==> src/rtl/unary_add_sched_pkg.sv <==
// rtl/unary_add_sched_pkg.sv - shared defaults and FSM state encoding for unary_add_sched
//
// Purpose: holds the default operand/feed/result/window sizes and the
// scheduler state constants used by the top level.
// Ports: none (package).
package unary_add_sched_pkg;

  localparam int OPW_DEF     = 4;   // binary operand width
  localparam int LEN_DEF     = 15;  // unary feed length, 2^OPW-1
  localparam int RW_DEF      = 5;   // result width
  localparam int OUT_WIN_DEF = 32;  // emit-mode observation window

  typedef logic [2:0] state_t;

  localparam state_t S_IDLE  = 3'd0;
  localparam state_t S_CLR   = 3'd1;
  localparam state_t S_FEED  = 3'd2;
  localparam state_t S_DRAIN = 3'd3;
  localparam state_t S_RESP  = 3'd4;

endpackage

==> src/rtl/rr_arb2.sv <==
// rtl/rr_arb2.sv - two-way round-robin arbiter
//
// Purpose: picks one of two requesters; on contention the one not served
// last wins. After reset requester 0 is favoured.
// Ports:
//   clk, rst     - clock, synchronous active-high reset
//   valid[1:0]   - requester has a job
//   advance      - the current grant was accepted this cycle
//   grant[1:0]   - one-hot grant (zero when nobody is valid)
//   gid          - index of the granted requester
module rr_arb2 (
  input  logic       clk,
  input  logic       rst,
  input  logic [1:0] valid,
  input  logic       advance,
  output logic [1:0] grant,
  output logic       gid
);

  // Index of the requester served most recently. Resetting to 1 makes
  // requester 0 the winner of the first contention.
  logic r_last;
  logic w_pick1;

  always_comb begin
    w_pick1 = 1'b0;
    if (valid == 2'b11) w_pick1 = ~r_last;
    else                w_pick1 = valid[1];
  end

  assign gid   = w_pick1;
  assign grant = (valid == 2'b00) ? 2'b00 : (w_pick1 ? 2'b10 : 2'b01);

  always_ff @(posedge clk) begin
    if (rst)          r_last <= 1'b1;
    else if (advance) r_last <= w_pick1;
  end

endmodule

==> src/rtl/unary_add_sched.sv <==
// rtl/unary_add_sched.sv - schedules jobs from two requesters onto an external unary adder
//
// Purpose: accepts (a, b) jobs from two round-robin arbitrated requesters,
// clears the external unary adder, feeds both operands as thermometer-coded
// bitstreams, then counts the adder's serial output into a saturating sum
// that is returned with the requester id and an overflow flag.
// Ports:
//   clk, rst                  - clock, synchronous active-high reset
//   req0_*/req1_*             - job request handshakes and operands
//   rsp_valid/rsp_ready       - response handshake
//   rsp_id, rsp_sum, rsp_ovf  - source requester, A+B, saturation/carry seen
//   ua_A, ua_B, ua_en, ua_rw  - bitstreams, enable and mode to the adder
//   ua_rst_n                  - active-low clear to the adder
//   ua_dout, ua_C             - serial count output and carry from the adder
module unary_add_sched
  import unary_add_sched_pkg::*;
#(
  parameter int OPW     = OPW_DEF,
  parameter int LEN     = LEN_DEF,
  parameter int RW      = RW_DEF,
  parameter int OUT_WIN = OUT_WIN_DEF
) (
  input  logic           clk,
  input  logic           rst,
  input  logic           req0_valid,
  input  logic           req1_valid,
  output logic           req0_ready,
  output logic           req1_ready,
  input  logic [OPW-1:0] req0_a,
  input  logic [OPW-1:0] req0_b,
  input  logic [OPW-1:0] req1_a,
  input  logic [OPW-1:0] req1_b,
  output logic           rsp_valid,
  input  logic           rsp_ready,
  output logic           rsp_id,
  output logic [RW-1:0]  rsp_sum,
  output logic           rsp_ovf,
  output logic           ua_A,
  output logic           ua_B,
  output logic           ua_en,
  output logic           ua_rw,
  output logic           ua_rst_n,
  input  logic           ua_dout,
  input  logic           ua_C
);

  // One phase counter serves both FEED and DRAIN, so it is sized for the longer.
  localparam int CW = $clog2(((LEN > OUT_WIN) ? LEN : OUT_WIN) + 1);
  localparam logic [CW-1:0] FEED_LAST  = CW'(LEN - 1);
  localparam logic [CW-1:0] DRAIN_LAST = CW'(OUT_WIN - 1);

  state_t         r_state;
  logic [CW-1:0]  r_cnt;
  logic [OPW-1:0] r_a;
  logic [OPW-1:0] r_b;
  logic           r_id;
  logic [RW-1:0]  r_sum;
  logic           r_ovf;

  logic [1:0] w_grant;
  logic       w_gid;
  logic       w_idle;
  logic       w_accept;
  logic       w_feed;
  logic       w_drain;

  // Ready is a pure function of state and grant, and is held low while rst
  // is asserted so no job can be accepted in a reset cycle.
  assign w_idle     = (r_state == S_IDLE) && !rst;
  assign req0_ready = w_idle && w_grant[0];
  assign req1_ready = w_idle && w_grant[1];
  assign w_accept   = req0_ready || req1_ready;

  rr_arb2 u_arb (
    .clk     (clk),
    .rst     (rst),
    .valid   ({req1_valid, req0_valid}),
    .advance (w_accept),
    .grant   (w_grant),
    .gid     (w_gid)
  );

  always_ff @(posedge clk) begin
    if (rst) begin
      r_state <= S_IDLE;
      r_cnt   <= '0;
      r_a     <= '0;
      r_b     <= '0;
      r_id    <= 1'b0;
      r_sum   <= '0;
      r_ovf   <= 1'b0;
    end else begin
      case (r_state)
        S_IDLE: begin
          if (w_accept) begin
            r_a     <= w_gid ? req1_a : req0_a;
            r_b     <= w_gid ? req1_b : req0_b;
            r_id    <= w_gid;
            r_state <= S_CLR;
          end
        end
        S_CLR: begin
          r_sum   <= '0;
          r_ovf   <= 1'b0;
          r_cnt   <= '0;
          r_state <= S_FEED;
        end
        S_FEED: begin
          if (r_cnt == FEED_LAST) begin
            r_cnt   <= '0;
            r_state <= S_DRAIN;
          end else begin
            r_cnt <= r_cnt + 1'b1;
          end
        end
        S_DRAIN: begin
          if (ua_C) r_ovf <= 1'b1;
          // A pulse that arrives with the counter already full is lost, so
          // it is reported as overflow instead.
          if (ua_dout) begin
            if (&r_sum) r_ovf <= 1'b1;
            else        r_sum <= r_sum + 1'b1;
          end
          if (r_cnt == DRAIN_LAST) begin
            r_cnt   <= '0;
            r_state <= S_RESP;
          end else begin
            r_cnt <= r_cnt + 1'b1;
          end
        end
        S_RESP: begin
          if (rsp_ready) r_state <= S_IDLE;
        end
        default: r_state <= S_IDLE;
      endcase
    end
  end

  assign w_feed  = !rst && (r_state == S_FEED);
  assign w_drain = !rst && (r_state == S_DRAIN);

  // Thermometer code: operand x gives ones on phases 0..x-1 only.
  assign ua_A     = w_feed && (r_cnt < CW'(r_a));
  assign ua_B     = w_feed && (r_cnt < CW'(r_b));
  assign ua_en    = w_feed || w_drain;
  assign ua_rw    = w_drain;
  assign ua_rst_n = !rst && (r_state != S_CLR);

  assign rsp_valid = (r_state == S_RESP);
  assign rsp_id    = r_id;
  assign rsp_sum   = r_sum;
  assign rsp_ovf   = r_ovf;

endmodule
==> config.mk <==
export PLATFORM = asap7
export DESIGN_NAME = unary_add_sched
export DESIGN_NICKNAME = d
export VERILOG_FILES = /design/src/rtl/unary_add_sched_pkg.sv /design/src/rtl/rr_arb2.sv /design/src/rtl/unary_add_sched.sv
export SDC_FILE = /design/constraint.sdc
export NUM_CORES = 1
export LEC_CHECK = 0
export BUFFER_PORTS_ARGS = -buffer_cell BUFx2_ASAP7_75t_R
export CELL_PAD_IN_SITES_DETAIL_PLACEMENT = 1
export CELL_PAD_IN_SITES_GLOBAL_PLACEMENT = 1
export CORE_ASPECT_RATIO = 0.6
export CORE_MARGIN = 1.2
export CORE_UTILIZATION = 45
export CORNER = WC
export DETAILED_ROUTE_END_ITERATION = 10
export GPL_TIMING_DRIVEN = 0
export PLACE_DENSITY_LB_ADDON = 0.1
export SETUP_SLACK_MARGIN = 5.0
export SLEW_MARGIN = 20
export SYNTH_ARGS = -nofsm -noshare
export SYNTH_HDL_FRONTEND = slang
export SYNTH_SLANG_ARGS = --single-unit
export TNS_END_PERCENT = 5
==> constraint.sdc <==
# times in ps, capacitances in fF
create_clock -name clk -period 710 [get_ports clk]
set_input_delay 71 -clock clk [delete_from_list [all_inputs] [get_ports clk]]
set_output_delay 71 -clock clk [all_outputs]
set_load 2 [all_outputs]
==> results_dict.tcl, run 1 <==
set metrics [dict create \
    setup-violations-final 0 \
    clock-root-buffer "BUFx2" \
    power_switching_uw 47.1 \
    synth_area_leaders "DFFHQNx1 29%, OA211x2 9.9%, BUFx6f 6.5%" \
    drcViolationCount 0 \
    crit_fanout 8 \
    p_leak_nw 390 \
    clock_sinks 25 \
    place_congestion 0.558 \
    num_antenna_cells 0 \
    gr-total-overflow 0 \
    clk_latency_ps 78 \
    layout_min_cycle_time_ps 531 \
    fin_skew_ps 9.65 \
    p_clk_frac 0.113 \
    cts_hold_buf 0 \
    cp-startpoint "r_state[1]$_SDFFE_PP0P_" \
    fill_cells 388 \
    cts_tree "done" \
    vias 1961 \
    hold_violations 0 \
    avgViaCountPerCell 6.93 \
    portBuffers 37 \
    worst_pin_slew_ps 121 \
    clk_pin_slew_worst_paths_ps 70 \
    wl_per_cell_um 1.93 \
    post-synth-top-area-fraction 0.293 \
    ant_nets 0 \
    ys_types 35 \
    m4_length_um 59 \
    startpoint_type "register" \
    dr.first_iter.drc_count 25 \
    cap_violations 0 \
    netlist_area_um2 24.9 \
    finish.utilization 0.565 \
    peakVddDrop_mv 1.84 \
    timing.rr.start "r_state[1]$_SDFFE_PP0P_" \
    initial_core_util 0.484 \
    drt_wl_total_um 546 \
    swShare 0.365 \
    fp.dieW_um 12.0 \
    cp-end-kind "output port" \
    htree_levels 1 \
    grt_util_all_layers 0.0703 \
    die_height_um 8.16 \
    grt_pass1_vias 1852 \
    cts.path.max_buffers 2 \
    route.layer.m2.wl_um 253 \
    syn_inst 202 \
    grt_max_degree 14 \
    synth_area_per_cell_um2 0.123 \
    min-delay-start "ua_C" \
    dp_hpwl_um 443 \
    p_total_uw 129 \
    yosysSeqAreaShare 0.293 \
    hold_path.class "in -> reg" \
    powerDensity_nw_per_um2 4450 \
    die_area_um2 97.8 \
    rows 20 \
    worstPathArrival_ps 460 \
    rsz0062_at_grt "false" \
    slew_viol_final 0 \
    intPower_uw 81.6 \
    pwr-share-comb 0.537 \
    drive_gt1_frac 0.440 \
    synth-seq-cells 25 \
    seq_power_share 0.350 \
    dr.pass1.iters 3 \
    postCtsSetupRepairBufs 0 \
    highest_layer "M5" \
    ys_warn_count 1 \
    clock.fmax_mhz 1880 \
    fin_tns_setup_ps 0 \
    required_ps 639 \
    ios 38 \
    wl_m3_um 216 \
    slew_headroom 0.621 \
    critPathKind "reg -> out" \
    area_growth_pct 16.7 \
    fin_nets 267 \
    syn_nets 225 \
    status "finished, final reports clean" \
    grt_pass1_wl_um 900 \
    post-route-period-util 0.748 \
    cts_made_buffers 3 \
    core_area_um2 51.3 \
    cts_resized 0 \
    synth_largest_area_cell "DFFHQNx1" \
]
cell usage in the layout, fill, tap and decap left out, types with 3 or more instances in the layout:
cell type  instances
BUFx2             53
INVx1             28
DFFHQNx1          25
OA211x2           21
NAND2x1           15
BUFx6f            11
AO21x1            11
OR3x1              9
AND3x1             8
OR4x1              7
NOR2x1             6
AOI21x1            6
AND2x2             5
AND4x1             4
XNOR2x2            4
OAI21x1            3
OR5x1              3
AOI22x1            3
worst max-delay path, stage by stage, from the launching register on:
cell and delay [ps]:
DFFHQNx1 95, BUFx6f 39, INVx1 28, AND3x1 42, BUFx3 28, AND4x1 50, OA211x2 42, BUFx2 26
BUFx2 29
metal layers:
metal,global-route usage,vias to the layer above
M7,0,-
M1,-,781
M3,0.114,118
M2,0.179,1040
M6,0,0
M4,0.0322,22
M5,0.0205,0
cells by family (layout without fill, tap and decap cells):
| logic type | count (synthesis) | count (layout) | synth area share |
|---|---|---|---|
| adders and majority gates | 2 | 2 | 0.0106 |
| buffers and inverters | 54 | 95 | 0.165 |
| AOI/OAI and AO/OA | 55 | 55 | 0.270 |
| xor gates and xnor gates | 4 | 4 | 0.0258 |
| and+or+nand+nor | 62 | 62 | 0.235 |
| DFF | 25 | 25 | 0.293 |
power groups by stage:
stage | clock, mW | sequential, mW | combinational, mW
after floorplan | 0 | 0.0462 | 0.0591
after global placement | 0 | 0.0466 | 0.0686
after detailed placement | 0 | 0.0467 | 0.0693
after CTS | 0.0147 | 0.0453 | 0.0695
after global routing | 0.0155 | 0.0456 | 0.0734
final | 0.0146 | 0.0452 | 0.0693
cell usage after synthesis:
master	instances
AOI211x1	1
AO221x1	2
MAJx2	2
INVx1	28
NAND3x1	1
DFFHQNx1	25
NAND2x2	1
AO211x2	1
OA21x2	1
AO33x2	1
AND2x2	5
XNOR2x2	4
OR2x2	2
OA211x2	21
AOI22x1	3
OA22x2	1
AO31x2	1
AOI221x1	1
AND5x1	1
OAI21x1	3
AND4x1	4
OR5x1	3
NOR2x1	6
BUFx12f	1
AO21x1	11
AND3x1	8
OR3x1	9
BUFx2	12
BUFx6f	11
OAI22x1	2
INVx2	1
OR4x1	7
NAND2x1	15
AOI21x1	6
BUFx3	1
flip-flops by register name, indices dropped and copies added (netlist names):
name / cells
r_cnt: 6
r_state: 3
r_b: 4
rsp_id: 1
rsp_ovf: 1
u_arb.r_last: 1
r_a: 4
rsp_sum: 5
final timing paths:
check                    endpoint  slack, ps  depth (start not counted)
min reg2reg  rsp_ovf$_SDFFE_PP0P_         77                          1
min          rsp_ovf$_SDFFE_PP0P_         15                          3
max                          ua_A        179                          8
max reg2reg   r_a[2]$_SDFFE_PP0P_        315                          8
through the flow:
step / hold WS, ps / worst slack (ps) / cells / cell area (um^2)
after floorplan: 74.5 / 319 / 202 / 24.9
after global placement: 77.8 / 268 / 279 / 28.7
after detailed placement: 77.5 / 267 / 279 / 28.7
after CTS: 12.9 / 175 / 283 / 29.0
after global routing: 12.4 / 160 / 283 / 29.0
final: 14.6 / 179 / 283 / 29.0
cell type report:
class / count / area [um^2] / area share
Multi-Input combinational cell: 123 / 13.5 / 0.464
Sequential cell: 25 / 7.29 / 0.251
Buffer: 25 / 2.83 / 0.0975
Timing Repair Buffer: 37 / 2.70 / 0.0930
Inverter: 29 / 1.28 / 0.0442
Tap cell: 40 / 1.17 / 0.0402
Clock buffer: 4 / 0.292 / 0.0101
(Power assumes the default switching activity.)
==> run 2: changes to the inputs <==
Settings changed: CORE_UTILIZATION 45 to 39.
Clock period 710 ps to 440 ps, I/O delays scaled along.
==> run 2 against run 1 <==
The run now ends with negative setup slack unresolved. First-iteration DRC count rose to 2.6 times the previous value. Via count up 0.87%. Worst hold slack worse by 4.1 ps. Critical path depth down 3. Non-clock buffer count up 11. Setup slack worse by 180 ps. Power up 72%. Sequential share of layout area down 1.5 points. Clock power up 62%. Critical path type unchanged. Largest power group unchanged.
==> results_dict.tcl, run 2 (synthesis gave the netlist of run 1 again) <==
set metrics [dict create \
    ant_nets 0 \
    required_ps 396 \
    cp_slowest_cell "DFFHQNx1" \
    route.layer.m2.wl_um 277 \
    reg2reg_to "r_cnt[3]$_SDFFE_PP0P_" \
    final_common_cell "BUFx2" \
    clk_latency_ps 76 \
    critPathCapture "ua_A" \
    worstPathArrival_ps 400 \
    setup-violations-final 1 \
    avgViaCountPerCell 6.64 \
    grt_util_all_layers 0.0643 \
    hold_violations 0 \
    reg2regPathDepth 8 \
    dr.pass1.iters 3 \
    regMostFlops "r_cnt" \
    cp-startpoint "r_cnt[1]$_SDFFE_PP0P_" \
    fp.dieW_um 12.7 \
    htree_levels 1 \
    initial_core_util 0.408 \
    clock-root-buffer "BUFx2" \
    fill_cells 448 \
    gr-total-overflow 0 \
    slew_viol_final 0 \
    wl_m3_um 222 \
    drcViolationCount 0 \
    fin_skew_ps 7.57 \
    ios 38 \
    grt_pass1_vias 1871 \
    startpoint_type "register" \
    fin_ws_ps -4.48 \
    layout_min_cycle_time_ps 444 \
    drt_wl_total_um 577 \
    cap_violations 0 \
    hold_path.class "in -> reg" \
    area_growth_pct 24.1 \
    finish.utilization 0.506 \
    clock_sinks 25 \
    drive_gt1_frac 0.488 \
    crit_family "compound AO/OA/AOI/OAI gates" \
    violations "negative setup slack" \
    die_height_um 8.58 \
    cts_made_buffers 3 \
    post-route-period-util 1.01 \
    clock.fmax_mhz 2250 \
    largest_reg_flops 6 \
    cp-end-kind "output port" \
    path_buf_inv 2 \
    p_leak_nw 441 \
    powerDensity_nw_per_um2 7220 \
    die_area_um2 109 \
    mostFrequentLayoutCells "53 x BUFx2, 25 x DFFHQNx1, 23 x INVx1" \
    dp_slack_ps 31.1 \
    status "complete, but fails checks" \
    peakVddDrop_mv 2.94 \
    wl_per_cell_um 1.94 \
    slew_headroom 0.610 \
    fin_tns_setup_ps -4.48 \
    rrSetupSlack_ps 27 \
    fin_area_um2 30.9 \
    portBuffers 37 \
    grt_max_degree 14 \
    dpl_cell_area_um2 28.8 \
    cp_num_cells 5 \
    crit_fanout 8 \
    timing.rr.start "r_state[1]$_SDFFE_PP0P_" \
    place_congestion 0.554 \
    m4_length_um 50 \
    worst_pin_slew_ps 125 \
    num_antenna_cells 0 \
    cts.path.max_buffers 2 \
    core_area_um2 60.9 \
    critPathKind "reg -> out" \
    dp_hpwl_um 439 \
    dr.first_iter.drc_count 65 \
    fin_nets 278 \
    clk_pin_slew_worst_paths_ps 68 \
    crit_chain "BUFx6f > OA211x2 > OR4x1 > OA211x2 > BUFx6f" \
    rsz0062_at_grt "true" \
    vias 1978 \
    highest_layer "M5" \
    cts_tree "done" \
    grt_pass1_wl_um 919 \
    rows 22 \
    max_stage_delay_ps 94 \
]
[run 2: changes by cell type in the layout (fill, tap and decap cells not counted), sizes merged]
cell,before,now
BUF,66,77
[run 2: worst min-delay path by stage]
stage	start	endpoint	slack, ps	depth (start not counted)
global route	rsp_ready	r_state[2]$_SDFFE_PP0P_	7	3
CTS	rsp_ready	r_state[2]$_SDFFE_PP0P_	10	3
global placement	rsp_ovf$_SDFFE_PP0P_	rsp_ovf$_SDFFE_PP0P_	79	1
floorplan	ua_C	rsp_ovf$_SDFFE_PP0P_	52	2
detailed placement	rsp_ovf$_SDFFE_PP0P_	rsp_ovf$_SDFFE_PP0P_	79	1
finish	rsp_ready	r_state[2]$_SDFFE_PP0P_	11	3
[run 2: area by class of cell]
type                       count  area [um^2]  share of cell area
clock buffer                   4        0.292             0.00945
timing repair buffer          51         4.20               0.136
multi-input combinational    123         13.6               0.440
inverter                      29         1.40              0.0454
sequential                    25         7.29               0.236
tap                           44         1.28              0.0416
buffer                        22         2.81              0.0912
[run 2: per-layer routing]
layer,GRT usage,vias to the layer above
M1,-,803
M5,0.0210,0
M6,0,0
M2,0.169,1033
M4,0.0239,26
M3,0.102,116
M7,0,-
[run 2: through the flow]
stage	power (mW)	hold slack (ps)	std cells
after floorplan	0.170	51.5	202
after global placement	0.187	78.7	283
after detailed placement	0.187	78.8	283
after CTS	0.217	9.60	296
after global routing	0.231	6.80	298
final	0.223	10.5	298
[run 2: power breakdown]
group / internal [mW] / leakage, nW / total [mW] / switching [mW]
Clock: 0.00724 / 3.77 / 0.0237 / 0.0165
Combinational: 0.0669 / 370 / 0.126 / 0.0586
Sequential: 0.0676 / 66.5 / 0.0730 / 0.00532
[run 2: worst min-delay path, stage by stage]
cell    delay [ps]
BUFx2           23
INVx1           12
AO33x2          40
[run 2: what timing repair did]
item | 4_1_cts | 5_1_grt
setup buffers | 9 | 3
hold buffers | 2 | 0
gates resized for setup | 17 | 11
hold endpoints to repair | 1 | 0
endpoints found under the setup margin | 4 | 7
pin swaps | 4 | 6
